<file path="config.mk">
export PLATFORM = ihp-sg13g2
export DESIGN_NAME = axi_ar_arbiter
export DESIGN_NICKNAME = d
export VERILOG_FILES = /design/src/rtl/axi_ar_arbiter.sv
export SDC_FILE = /design/constraint.sdc
export NUM_CORES = 1
export LEC_CHECK = 0
export ABC_AREA = 1
export BUFFER_PORTS_ARGS = -buffer_cell sg13g2_buf_2
export CAP_MARGIN = 40
export CORE_MARGIN = 24
export CORE_UTILIZATION = 46
export DETAILED_ROUTE_END_ITERATION = 10
export GPL_TIMING_DRIVEN = 0
export PLACE_DENSITY = 0.72
export RECOVER_POWER = 50
export SLEW_MARGIN = 20
export SYNTH_ARGS = -nofsm -noshare
export SYNTH_HDL_FRONTEND = slang
export SYNTH_SLANG_ARGS = --single-unit
</file>
<file path="constraint.sdc">
create_clock -name ACLK -period 1.14 [get_ports ACLK]
set_input_delay 0.228 -clock ACLK [delete_from_list [all_inputs] [get_ports ACLK]]
set_output_delay 0.228 -clock ACLK [all_outputs]
set_load 0.005 [all_outputs]
</file>
<file path="src/rtl/axi_ar_arbiter.sv">
// Round-robin arbiter for the AXI read-address channel. A grant is held from AR
// handshake until the burst's RLAST handshake, with a watchdog for stuck bursts.
module axi_ar_arbiter #(
  parameter int NUM_MASTERS = 2,
  parameter int MID_W       = 3,
  parameter int TIMEOUT     = 1024,
  parameter int CNT_W       = 11
) (
  input  logic                   ACLK,
  input  logic                   ARESETn,
  input  logic [NUM_MASTERS-1:0] ARVALID_M,
  output logic [NUM_MASTERS-1:0] ARREADY_M,
  output logic                   ARVALID_S,
  input  logic                   ARREADY_S,
  input  logic                   RVALID_S,
  input  logic                   RREADY_S,
  input  logic                   RLAST_S,
  output logic [NUM_MASTERS-1:0] GRANT,
  output logic [MID_W-1:0]       GRANT_ID,
  output logic                   BUSY,
  output logic                   TIMEOUT_ERR
);

  localparam logic [1:0] ST_IDLE = 2'd0;
  localparam logic [1:0] ST_ADDR = 2'd1;
  localparam logic [1:0] ST_DATA = 2'd2;

  logic [1:0]             state_reg, state_next;
  logic [MID_W-1:0]       ptr_reg, ptr_next;
  logic [NUM_MASTERS-1:0] grant_reg, grant_next;
  logic [MID_W-1:0]       grant_id_reg, grant_id_next;
  logic [CNT_W-1:0]       wd_cnt_reg, wd_cnt_next;
  logic                   timeout_err_reg, timeout_err_next;

  logic                   pick_found;
  logic [MID_W-1:0]       pick_id;
  logic [MID_W:0]         idx_w;
  logic                   ar_hs;
  logic                   r_last_hs;
  logic                   wd_expired;
  logic [MID_W-1:0]       ptr_adv;

  // Scan requesters starting at the pointer; idx_w is one bit wider so ptr+i never overflows
  always_comb begin
    pick_found = 1'b0;
    pick_id    = '0;
    idx_w      = '0;
    for (int i = 0; i < NUM_MASTERS; i++) begin
      idx_w = {1'b0, ptr_reg} + (MID_W+1)'(i);
      if (idx_w >= (MID_W+1)'(NUM_MASTERS))
        idx_w = idx_w - (MID_W+1)'(NUM_MASTERS);
      if (!pick_found && |(ARVALID_M & (NUM_MASTERS'(1) << idx_w))) begin
        pick_found = 1'b1;
        pick_id    = idx_w[MID_W-1:0];
      end
    end
  end

  assign ARVALID_S  = (state_reg == ST_ADDR) && |(ARVALID_M & grant_reg);
  assign ar_hs      = ARVALID_S && ARREADY_S;
  assign r_last_hs  = RVALID_S && RREADY_S && RLAST_S;
  assign wd_expired = (TIMEOUT != 0) && (wd_cnt_reg == CNT_W'(TIMEOUT - 1));
  assign ptr_adv    = (grant_id_reg == MID_W'(NUM_MASTERS - 1)) ? '0 : grant_id_reg + 1'b1;

  genvar gi;
  generate
    for (gi = 0; gi < NUM_MASTERS; gi++) begin : g_arready
      assign ARREADY_M[gi] = (state_reg == ST_ADDR) && grant_reg[gi] && ARREADY_S;
    end
  endgenerate

  always_comb begin
    state_next       = state_reg;
    ptr_next         = ptr_reg;
    grant_next       = grant_reg;
    grant_id_next    = grant_id_reg;
    wd_cnt_next      = wd_cnt_reg;
    timeout_err_next = 1'b0;
    case (state_reg)
      ST_IDLE: begin
        if (pick_found) begin
          grant_next    = NUM_MASTERS'(1) << pick_id;
          grant_id_next = pick_id;
          state_next    = ST_ADDR;
        end
      end
      ST_ADDR: begin
        if (ar_hs) begin
          state_next  = ST_DATA;
          wd_cnt_next = '0;
        end
      end
      ST_DATA: begin
        if (wd_cnt_reg != {CNT_W{1'b1}})
          wd_cnt_next = wd_cnt_reg + 1'b1;
        // A real RLAST handshake takes precedence over a watchdog expiry in the same cycle
        if (r_last_hs || wd_expired) begin
          state_next       = ST_IDLE;
          grant_next       = '0;
          grant_id_next    = '0;
          ptr_next         = ptr_adv;
          timeout_err_next = !r_last_hs;
        end
      end
      default: begin
        state_next    = ST_IDLE;
        grant_next    = '0;
        grant_id_next = '0;
      end
    endcase
  end

  always_ff @(posedge ACLK) begin
    if (!ARESETn) begin
      state_reg       <= ST_IDLE;
      ptr_reg         <= '0;
      grant_reg       <= '0;
      grant_id_reg    <= '0;
      wd_cnt_reg      <= '0;
      timeout_err_reg <= 1'b0;
    end else begin
      state_reg       <= state_next;
      ptr_reg         <= ptr_next;
      grant_reg       <= grant_next;
      grant_id_reg    <= grant_id_next;
      wd_cnt_reg      <= wd_cnt_next;
      timeout_err_reg <= timeout_err_next;
    end
  end

  assign GRANT       = grant_reg;
  assign GRANT_ID    = grant_id_reg;
  assign BUSY        = (state_reg != ST_IDLE);
  assign TIMEOUT_ERR = timeout_err_reg;

endmodule

</file>
==> reports/summary.txt, run 1 <==
=================================================================================
Critical path capture point type                                             flop
Hold Worst Slack                                                         0.222 ns
Post-DR wirelength/cell                                                   19.0 µm
# fillers                                                                     174
HPWL Detailed                                                             2500 µm
Number of storage elements in the synthesis netlist                            18
Clock tree root driver cell                                          sg13g2_buf_2
Final Slew Violations                                                           0
Starting DRT DRC Count                                                         76
Synthesized area per cell                                                14.3 µm²
Critical path type                                                   flop to flop
Count of buffers from port buffering                                           15
RSZ-0062 raised after global routing                                          yes
WL Metal2                                                                 2050 µm
Antenna violations before repair                                                0
TritonRoute pass-1 iters                                                        4
Clock tree from TritonCTS                                                   built
Area of placed instances                                                 2100 µm²
Crit path max fanout                                                            3
Die Outline Area                                                        12300 µm²
Detail Route Metal4 WL                                                      81 µm
TritonCTS buffer count                                                          5
Result of the run                                                    finished, violations left
Aggregate global routing overflow                                               0
Cells after Synth                                                             127
Post-Route Skew                                                        0.00712 ns
Via density per instance                                                     5.13
Clock slew seen by the registers of the worst setup and hold paths        0.06 ns
Count of nets after finishing                                                 197
GR Util All Layers                                                          4.43%
Number of top-level pins                                                       18
Max FFs per register                                                           11
Total power density per cell area                                      504 nW/µm²
N_taps                                                                          0
Setup WS post-layout                                                    -0.165 ns
Slew HR                                                                     92.3%
Placeable core region                                                    3540 µm²
Proportion of layout cells with a drive suffix above 1                      29.1%
Placed cell count                                                             163
Number of antenna diodes                                                        0
Reported leakage power                                                    84.1 nW
Number of standard-cell rows in the floorplan                                  15
Maximum clock rate                                                        766 MHz
Total Metal3 wirelength after detailed routing                            1450 µm
Non-Filler Cell Area, Final                                              2400 µm²
Library cells used by synthesis                                                23
Violated checks                                                      negative setup slack
Kind of path behind the tightest hold check                          primary input to flop
Final weighted congestion in routability-driven placement                   0.487
Finish-stage setup viols                                                       17
Signal arrival time at the worst endpoint                                 1.38 ns
Detailed-route via count                                                      970
Maximum number of pins on one net before global-route repair                    9
Max layer used                                                             Metal4
Number of clock sinks                                                          18
Core utilization of the finished layout                                     67.8%
Final worst path period share                                                114%
Placement Setup Slack                                                   -0.403 ns
Vias in the first global route                                                967
Maximum vdd drop                                                          4.31 mV
Max-Cap Viols                                                                   0
Number of max-fanout violations in the final report                             0
Bufs on Longest Clock Path                                                      2
Global-route wire length before repair                                    5880 µm
Hold Fails Final Rpt                                                            0
Die extent in y                                                            111 µm
Critical path startpoint category                                            flop
Residual DRC                                                                    0
Starting density of the core                                                51.2%
Measured slew at the worst slew-check pin                                0.194 ns
Insertion delay of the later-clocked pin in the worst-skew pair           0.20 ns
Deepest level of the CTS H-tree                                                 2
Residual antenna-violating net count after detailed routing                     0
Total routed wirelength                                                   3580 µm
Non-filler instance count after layout                                        189
Area overhead of the layout relative to synthesis                           32.5%
Worst endpoint required time                                              1.22 ns
Yosys Warn Count                                                                1
Sequential share of the synthesized area                                    48.7%
Mapped cell area                                                         1810 µm²
Final period demand of the worst path                                     1.31 ns
Horizontal extent of the die                                               111 µm
=================================================================================
[cell usage in the layout (no fill, tap or decap), drive strengths merged]
cell	instances
nand3	4
tiehi	18
nor3	6
tielo	2
a21o	1
nor2b	1
inv	21
o21ai	3
nand2	21
nor2	13
and2	1
nand2b	3
nand4	2
dfrbpq	18
a22oi	4
and3	4
buf	47
a21oi	20
[through the flow]
stage	setup TNS [ns]	total power, W
finish	-1.97	0.00121
global placement	-3.40	0.000962
floorplan	-0.647	0.000929
CTS	-2.06	0.00121
detailed placement	-5.13	0.000966
global route	-3.65	0.00126
[layer usage]
metal	vias to the layer above	track usage (%)
Metal5	-	0
Metal4	0	0
Metal3	21	6.13
Metal2	418	12.3
Metal1	531	-
[cell families (layout without fill, tap and decap cells)]
kind of cell	after synthesis	after routing	synth area share, %
and+or+nand+nor	55	55	27.4
buffers and inverters	24	68	8.52
other	2	20	0.802
DFF	18	18	48.7
AOI/OAI and AO/OA	28	28	14.6
[critical path, cell delays in order, from the launching register on]
cell             delay [ns]
sg13g2_dfrbpq_2        0.20
sg13g2_nand2_2         0.06
sg13g2_nor3_2          0.09
sg13g2_nand4_1         0.12
sg13g2_buf_2           0.12
sg13g2_nor3_2          0.11
sg13g2_buf_2           0.11
sg13g2_nand3_1         0.11
sg13g2_nand2_1         0.07
sg13g2_nand2_2         0.07
sg13g2_inv_2           0.04
sg13g2_nor2_1          0.04
sg13g2_nor3_2          0.06
[cell usage after synthesis]
| library cell | count | area share, % |
|---|---|---|
| sg13g2_a21oi_1 | 20 | 10 |
| sg13g2_dfrbpq_1 | 18 | 49 |
| sg13g2_inv_1 | 17 | 5.1 |
| sg13g2_nand2_1 | 16 | 6.4 |
| sg13g2_nor2_1 | 13 | 5.2 |
| sg13g2_nand2_2 | 5 | 3.0 |
| sg13g2_a22oi_1 | 4 | 2.4 |
| sg13g2_and3_1 | 4 | 2.8 |
| sg13g2_buf_1 | 4 | 1.6 |
| sg13g2_nand3_1 | 4 | 2.0 |
| sg13g2_nand2b_1 | 3 | 1.5 |
| sg13g2_nor3_1 | 3 | 1.5 |
| sg13g2_nor3_2 | 3 | 2.7 |
| sg13g2_o21ai_1 | 3 | 1.5 |
| sg13g2_nand4_1 | 2 | 1.2 |
| sg13g2_a21o_1 | 1 | 0.70 |
| sg13g2_and2_1 | 1 | 0.50 |
| sg13g2_buf_4 | 1 | 0.80 |
| sg13g2_inv_2 | 1 | 0.40 |
| sg13g2_inv_4 | 1 | 0.60 |
| sg13g2_nor2b_1 | 1 | 0.50 |
| sg13g2_tiehi | 1 | 0.40 |
| sg13g2_tielo | 1 | 0.40 |
[layout make-up]
class / count / area (µm²) / share of cell area, %
buffer: 5 / 43.5 / 1.82
tie: 20 / 145 / 6.05
timing repair buffer: 37 / 332 / 13.8
inverter: 19 / 112 / 4.69
sequential: 18 / 889 / 37.1
multi-input combinational: 83 / 820 / 34.2
clock buffer: 5 / 45.4 / 1.89
clock inverter: 2 / 10.9 / 0.454
[report_power, final]
| part | total [W] | switching [W] | internal, W |
|---|---|---|---|
| clock network | 0.000237 | 0.000145 | 0.0000925 |
| registers | 0.000868 | 0.00000618 | 0.000862 |
| logic | 0.000103 | 0.0000606 | 0.0000428 |
| total | 0.00121 | 0.000212 | 0.000997 |
[repair_timing]
action                     CTS  global route
gates resized for setup     11            16
hold buffers                 0             0
setup buffers               17             5
setup endpoints to repair   17            18
pin swaps                    4             6
[final timing paths]
| check | from | to | slack, ns | depth (start not counted) |
|---|---|---|---|---|
| setup / recovery | wd_cnt_reg[1]$_SDFFE_PN0P_ | ptr_reg[0]$_SDFFE_PN0P_ | -0.17 | 12 |
| hold / removal | ARESETn | wd_cnt_reg[9]$_SDFFE_PN0P_ | 0.22 | 3 |
| setup reg to reg | wd_cnt_reg[1]$_SDFFE_PN0P_ | ptr_reg[0]$_SDFFE_PN0P_ | -0.17 | 12 |
| hold reg to reg | ptr_reg[2]$_SDFFE_PN0P_ | ptr_reg[2]$_SDFFE_PN0P_ | 0.30 | 1 |
(Power assumes the default switching activity.)
==> run 2: changes to the inputs <==
--- a/config.mk
+++ b/config.mk
@@ -12,7 +12,7 @@
 export CORE_UTILIZATION = 46
 export DETAILED_ROUTE_END_ITERATION = 10
 export GPL_TIMING_DRIVEN = 0
-export PLACE_DENSITY = 0.72
+export PLACE_DENSITY = 0.7
 export RECOVER_POWER = 50
 export SLEW_MARGIN = 20
 export SYNTH_ARGS = -nofsm -noshare
==> constraint.sdc (replaced) <==
create_clock -name ACLK -period 1.6 [get_ports ACLK]
set_input_delay 0.16 -clock ACLK [delete_from_list [all_inputs] [get_ports ACLK]]
set_output_delay 0.16 -clock ACLK [all_outputs]
set_load 0.005 [all_outputs]
==> run 2 against run 1 <==
- the flow now finishes without violations
- clock power decreased by 28%
- clock skew increased by 0.0048 ns
- setup slack improved by 0.30 ns
- final area decreased by 9.7%
- routed wire length decreased by 13%
- maximum frequency decreased by 11%
- die area unchanged
- global-route usage decreased by 0.70 points
- sequential power decreased by 29%
- combinational power decreased by 43%
- critical path depth unchanged
- non-clock buffer count decreased by 16
- highest routed layer unchanged
==> reports/summary.txt, run 2 (synthesis gave the netlist of run 1 again) <==
=====================================================================================
Antenna violations before repair                                                    0   unchanged
TritonCTS buffer count                                                              5   unchanged
Starting DRT DRC Count                                                             46   was 76
Number of antenna diodes                                                            0   unchanged
Number of clock sinks                                                              18   unchanged
Critical path type                                                       flop to flop   unchanged
Worst endpoint required time                                                  1.66 ns   was 1.22 ns
Starting density of the core                                                    51.2%   unchanged
Post-Route Skew                                                             0.0119 ns   was 0.00712 ns
Measured slew at the worst slew-check pin                                    0.172 ns   was 0.194 ns
Kind of cell adding the most delay to the critical path                  simple AND/OR/NAND/NOR gates   unchanged
Hold-fix buffers at CTS                                                             0   unchanged
Residual antenna-violating net count after detailed routing                         0   unchanged
Max-Cap Viols                                                                       0   unchanged
Maximum vdd drop                                                              2.94 mV   was 4.31 mV
Overall power consumption                                                  0.000846 W   was 0.00121 W
Most frequent standard cell in the layout excluding fill and tap cells   sg13g2_a21oi_1
Via density per instance                                                         5.05   was 5.13
Area overhead of the layout relative to synthesis                               19.6%   was 32.5%
Signal arrival time at the worst endpoint                                     1.53 ns   was 1.38 ns
Clock tree root driver cell                                              sg13g2_buf_2   unchanged
Finish-stage setup viols                                                            0   was 17
Maximum number of pins on one net before global-route repair                        9   unchanged
Maximum clock rate                                                            681 MHz   was 766 MHz
Bufs on Longest Clock Path                                                          2   unchanged
Critical path capture point type                                                 flop   unchanged
Die Outline Area                                                            12300 µm²   unchanged
Setup WS post-layout                                                         0.131 ns   was -0.165 ns
Most frequent cell on the critical path                                  sg13g2_nand2_2   was sg13g2_nor3_2
Critical path startpoint category                                                flop   unchanged
Slowest stage cell on the critical path                                  sg13g2_dfrbpq_1   was sg13g2_dfrbpq_2
Final worst path period share                                                   91.8%   was 114%
Insertion delay of the later-clocked pin in the worst-skew pair               0.20 ns   about the same
Residual DRC                                                                        0   unchanged
Horizontal extent of the die                                                   111 µm   unchanged
Reported leakage power                                                        92.7 nW   was 84.1 nW
Non-filler instance count after layout                                            173   was 189
Global-route wire length before repair                                        4930 µm   was 5880 µm
Placed cell count                                                                 163   unchanged
Final Slew Violations                                                               0   unchanged
Post-DR wirelength/cell                                                       18.1 µm   was 19.0 µm
Combined buffer and inverter count along the critical path                          3   unchanged
Slew HR                                                                         93.2%   was 92.3%
Hold Fails Final Rpt                                                                0   unchanged
Non-Filler Cell Area, Final                                                  2170 µm²   was 2400 µm²
Kind of path behind the tightest hold check                              primary input to flop   unchanged
Count of buffers from port buffering                                               15   unchanged
N_taps                                                                              0   unchanged
Number of top-level pins                                                           18   unchanged
Area of placed instances                                                     2100 µm²   about the same
Maximum single-stage delay on the critical path                               0.22 ns   was 0.20 ns
Placeable core region                                                        3540 µm²   unchanged
Total routed wirelength                                                       3130 µm   was 3580 µm
Proportion of layout cells with a drive suffix above 1                          14.5%   was 29.1%
Number of standard-cell rows in the floorplan                                      15   unchanged
GR Util All Layers                                                              3.72%   was 4.43%
Clock tree from TritonCTS                                                       built   unchanged
Number of max-fanout violations in the final report                                 0   unchanged
Count of nets after finishing                                                     181   was 197
Vias in the first global route                                                    867   was 967
Die extent in y                                                                111 µm   unchanged
Worst reg-to-reg setup slack                                                  0.13 ns   was -0.17 ns
Deepest level of the CTS H-tree                                                     2   unchanged
HPWL Detailed                                                                 2430 µm   was 2500 µm
Final period demand of the worst path                                         1.47 ns   was 1.31 ns
Final weighted congestion in routability-driven placement                       0.470   was 0.487
Commonest cells after routing, fill and taps aside                       20 x sg13g2_a21oi_1, 19 x sg13g2_inv_1, 18 x sg13g2_dfrbpq_1, 18 x sg13g2_tiehi   was 22 x sg13g2_buf_1, 22 x sg13g2_buf_2, 18 x sg13g2_tiehi, 18 x sg13g2_inv_1, 16 x sg13g2_a21oi_1
Max FFs per register                                                               11   unchanged
Detailed-route via count                                                          874   was 970
Crit-path cells                                                          nand2_2 -> nor3_2 -> nand4_1 -> buf_2 -> nor3_2 -> nand2_2 -> nand2_2 -> nand2_2 -> inv_4 -> buf_2 -> a21oi_1 -> nor3_1   was nand2_2 -> nor3_2 -> nand4_1 -> buf_2 -> nor3_2 -> buf_2 -> nand3_1 -> nand2_1 -> nand2_2 -> inv_2 -> nor2_1 -> nor3_2
TritonRoute pass-1 iters                                                            4   unchanged
Result of the run                                                        finished, final reports clean   was finished, violations left
Hold Worst Slack                                                             0.163 ns   was 0.222 ns
Total power density per cell area                                          390 nW/µm²   was 504 nW/µm²
Placement Setup Slack                                                       0.0380 ns   was -0.403 ns
Clock slew seen by the registers of the worst setup and hold paths            0.05 ns   was 0.06 ns
Aggregate global routing overflow                                                   0   unchanged
Crit path max fanout                                                                8   was 3
=====================================================================================
run 2: cell types whose count changed in the layout (fill, tap and decap cells not counted), sizes merged:
cell,before,now
buf,47,31
run 2: layout make-up:
| class | count | area (µm²) |
|---|---|---|
| plain buffers | 5 | 43.5 |
| clock buffers | 5 | 45.4 |
| clock inverters | 2 | 10.9 |
| fillers | 195 | 1370 |
| inverters | 19 | 111 |
| multi-input cells | 83 | 760 |
| flip-flops and latches | 18 | 882 |
| tie cells | 20 | 145 |
| repair buffers | 21 | 169 |
run 2: per-stage QoR:
step	setup TNS (ns)	util (%)
finish	0	61.2
global route	-0.0683	61.2
CTS	0	60.9
detailed placement	0	59.3
global placement	0	58.7
floorplan	0	-
run 2: worst paths after layout:
path | start | to | cells past startpoint
worst max-delay path | wd_cnt_reg[0]$_SDFFE_PN0P_ | wd_cnt_reg[3]$_SDFFE_PN0P_ | 12
worst max register to register | wd_cnt_reg[0]$_SDFFE_PN0P_ | wd_cnt_reg[3]$_SDFFE_PN0P_ | 12
worst min register to register | wd_cnt_reg[2]$_SDFFE_PN0P_ | wd_cnt_reg[2]$_SDFFE_PN0P_ | 2
worst min-delay path | ARESETn | wd_cnt_reg[9]$_SDFFE_PN0P_ | 3
run 2: tightest hold or removal path: cells and delay by family:
family,cells,cell delay (ns)
buf+inv,1,0.08
simple gates,2,0.08
run 2: repair_timing:
item                                    CTS  global route
endpoints found under the setup margin    0             8
setup buffers                             0             3
resized for setup                         0             1
run 2: where the power goes:
group,total [W],internal (W),switching (W)
clock,0.000170,0.0000659,0.000104
sequential,0.000617,0.000613,0.00000417
combinational,0.0000583,0.0000214,0.0000369
run 2: layer usage:
layer | wire length, µm | track usage [%] | up-vias | part of all wire [%]
Metal4 | 80 | 0.115 | 0 | 2.6
Metal3 | 1300 | 5.78 | 15 | 41
Metal5 | 0 | 0 | - | 0
Metal2 | 1750 | 9.45 | 362 | 56
Metal1 | - | - | 497 | -
==> run 3: changes to the inputs <==
--- a/config.mk
+++ b/config.mk
@@ -14,6 +14,7 @@
 export GPL_TIMING_DRIVEN = 0
 export PLACE_DENSITY = 0.7
 export RECOVER_POWER = 50
+export SETUP_SLACK_MARGIN = 0.2
 export SLEW_MARGIN = 20
 export SYNTH_ARGS = -nofsm -noshare
 export SYNTH_HDL_FRONTEND = slang
==> run 3 against run 2 <==
- first-iteration DRC count grew 61%
- largest cell class unchanged
- setup slack gained 0.066 ns
- via count grew 9.4%
- largest power group unchanged
- critical endpoint is now TIMEOUT_ERR$_SDFF_PN0_
- die area is the same
- count of clock-buffer cells in the layout is the same
- register-to-register slack gained 0.07 ns
==> reports/summary.txt, run 3 (synthesis gave the netlist of run 1 again) <==
=====================================================================================
Result of the run                                                        finished, final reports clean   unchanged
Metal2 demand-to-capacity share in global routing                               10.4%   was 9.45%
Clock tree root driver cell                                              sg13g2_buf_2   unchanged
Total routed wirelength                                                       3570 µm   was 3130 µm
WL Metal2                                                                     2130 µm   was 1750 µm
GR Util All Layers                                                              3.97%   was 3.72%
GR Util Metal3                                                                  5.87%   was 5.78%
Max-Cap Viols                                                                       0   unchanged
Starting density of the core                                                    51.2%   unchanged
Hold Worst Slack                                                             0.161 ns   was 0.163 ns
Aggregate global routing overflow                                                   0   unchanged
Antenna violations before repair                                                    0   unchanged
Clock slew seen by the registers of the worst setup and hold paths            0.06 ns   was 0.05 ns
Residual antenna-violating net count after detailed routing                         0   unchanged
Combined buffer and inverter count along the critical path                          3   unchanged
Worst R2R Path Depth                                                               11   was 12
Placement Setup Slack                                                       0.0380 ns   unchanged
Residual DRC                                                                        0   unchanged
Number of max-fanout violations in the final report                                 0   unchanged
Area of placed instances                                                     2100 µm²   unchanged
Die Outline Area                                                            12300 µm²   unchanged
Stages on worst setup path                                                         11   was 12
Hold Fails Final Rpt                                                                0   unchanged
Maximum vdd drop                                                              3.29 mV   was 2.94 mV
Non-Filler Cell Area, Final                                                  2320 µm²   was 2170 µm²
Number of standard-cell rows in the floorplan                                      15   unchanged
Total Metal3 wirelength after detailed routing                                1360 µm   was 1300 µm
Post-Route Skew                                                             0.0145 ns   was 0.0119 ns
Post-DR wirelength/cell                                                       18.9 µm   was 18.1 µm
Number of top-level pins                                                           18   unchanged
Clock tree from TritonCTS                                                       built   unchanged
TritonCTS buffer count                                                              5   unchanged
RSZ-0062 raised after global routing                                              yes
Critical path startpoint category                                                flop   unchanged
Critical path capture point type                                                 flop   unchanged
Maximum single-stage delay on the critical path                               0.21 ns   was 0.22 ns
Detailed-route via count                                                          956   was 874
Number of antenna diodes                                                            0   unchanged
Deepest level of the CTS H-tree                                                     2   unchanged
TritonRoute pass-1 iters                                                            4   unchanged
Via density per instance                                                         5.06   was 5.05
Area overhead of the layout relative to synthesis                               27.9%   was 19.6%
Kind of cell adding the most delay to the critical path                  simple AND/OR/NAND/NOR gates   unchanged
Reported leakage power                                                        85.7 nW   was 92.7 nW
Global-route Metal4 utilization                                                0.115%   unchanged
Measured slew at the worst slew-check pin                                    0.175 ns   was 0.172 ns
HPWL Detailed                                                                 2430 µm   unchanged
Horizontal extent of the die                                                   111 µm   unchanged
Count of buffers from port buffering                                               15   unchanged
Maximum clock rate                                                            713 MHz   was 681 MHz
Starting DRT DRC Count                                                             74   was 46
Cell depth of the worst min-delay path                                              2   was 3
Hold-fix buffers at CTS                                                             0   unchanged
Slew HR                                                                         93.0%   was 93.2%
Placeable core region                                                        3540 µm²   unchanged
Proportion of layout cells with a drive suffix above 1                          17.5%   was 14.5%
Final worst path period share                                                   87.7%   was 91.8%
Bufs on Longest Clock Path                                                          2   unchanged
Count of nets after finishing                                                     197   was 181
Critical path type                                                       flop to flop   unchanged
Global-route wire length before repair                                        5260 µm   was 4930 µm
Most used routing layer in global routing                                      Metal2   unchanged
Most frequent standard cell in the layout excluding fill and tap cells   sg13g2_buf_1   was sg13g2_a21oi_1
Final weighted congestion in routability-driven placement                       0.470   unchanged
Signal arrival time at the worst endpoint                                     1.48 ns   was 1.53 ns
Insertion delay of the later-clocked pin in the worst-skew pair               0.20 ns   about the same
N_taps                                                                              0   unchanged
Crit-path cells                                                          nand2_2 -> nor3_2 -> nand4_1 -> buf_1 -> nor3_2 -> buf_1 -> nand3_1 -> nand2_1 -> nand2_2 -> inv_2 -> and3_1   was nand2_2 -> nor3_2 -> nand4_1 -> buf_2 -> nor3_2 -> nand2_2 -> nand2_2 -> nand2_2 -> inv_4 -> buf_2 -> a21oi_1 -> nor3_1
Kind of path behind the tightest hold check                              primary input to flop   unchanged
Total power density per cell area                                          368 nW/µm²   was 390 nW/µm²
Commonest cells after routing, fill and taps aside                       32 x sg13g2_buf_1, 19 x sg13g2_a21oi_1, 18 x sg13g2_tiehi, 18 x sg13g2_inv_1   was 20 x sg13g2_a21oi_1, 19 x sg13g2_inv_1, 18 x sg13g2_dfrbpq_1, 18 x sg13g2_tiehi
Worst endpoint required time                                                  1.68 ns   was 1.66 ns
Number of clock sinks                                                              18   unchanged
Die extent in y                                                                111 µm   unchanged
Vias in the first global route                                                    909   was 867
Crit path max fanout                                                                3   was 8
Maximum number of pins on one net before global-route repair                        9   unchanged
Slowest stage cell on the critical path                                  sg13g2_dfrbpq_2   was sg13g2_dfrbpq_1
Overall power consumption                                                  0.000852 W   was 0.000846 W
Final period demand of the worst path                                         1.40 ns   was 1.47 ns
Finish-stage setup viols                                                            0   unchanged
Max FFs per register                                                               11   unchanged
Setup WS post-layout                                                         0.197 ns   was 0.131 ns
Detail Route Metal4 WL                                                          78 µm   was 80 µm
Final Slew Violations                                                               0   unchanged
Total negative slack for setup checks                                            0 ns   unchanged
=====================================================================================
==> run 3: changes by cell type in the layout (fill, tap and decap cells not counted), sizes merged <==
cell,change
buf,+16
==> run 3: worst reg2reg max path: cells and delay by family (launching register included) <==
kind	cells	stage delay (ns)
buffers and inverters	3	0.27
flip-flops	1	0.21
AND/OR/NAND/NOR	8	0.82
==> run 3: worst paths after layout <==
kind | startpoint | end | slack (ns)
max | wd_cnt_reg[0]$_SDFFE_PN0P_ | TIMEOUT_ERR$_SDFF_PN0_ | 0.20
max reg2reg | wd_cnt_reg[0]$_SDFFE_PN0P_ | TIMEOUT_ERR$_SDFF_PN0_ | 0.20
min reg2reg | ptr_reg[2]$_SDFFE_PN0P_ | ptr_reg[2]$_SDFFE_PN0P_ | 0.31
min | ARESETn | ptr_reg[2]$_SDFFE_PN0P_ | 0.16
==> run 3: area by class of cell <==
class / count / area, µm²
fillers: 185 / 1220
flip-flops and latches: 18 / 887
multi-input cells: 83 / 780
repair buffers: 37 / 290
tie cells: 20 / 145
inverters: 19 / 112
clock buffers: 5 / 45.4
plain buffers: 5 / 43.5
clock inverters: 2 / 10.9
==> run 3: stage by stage <==
| step | util [%] | instances |
|---|---|---|
| after floorplan | - | 145 |
| after CTS | 62.3 | 176 |
| final | 65.4 | 189 |
| after detailed placement | 59.3 | 163 |
| after global placement | 58.7 | 160 |
| after global routing | 65.4 | 189 |
==> run 3: timing repair <==
| action | 4_1_cts | 5_1_grt |
|---|---|---|
| pin swaps | 2 | 5 |
| setup endpoints to repair | 10 | 15 |
| hold endpoints to repair | 0 | 0 |
| setup buffers | 6 | 13 |
| resized for setup | 2 | 11 |
==> run 3: where the power goes <==
part           switching [W]  internal, W
Combinational      0.0000391    0.0000233
Sequential        0.00000419     0.000614
Clock               0.000106    0.0000660
Total               0.000149     0.000703
==> run 3: layer usage <==
layer / vias up / part of all wire (%)
Metal1: 530 / -
Metal2: 408 / 60
Metal3: 18 / 38
Metal4: 0 / 2.2
Metal5: - / 0
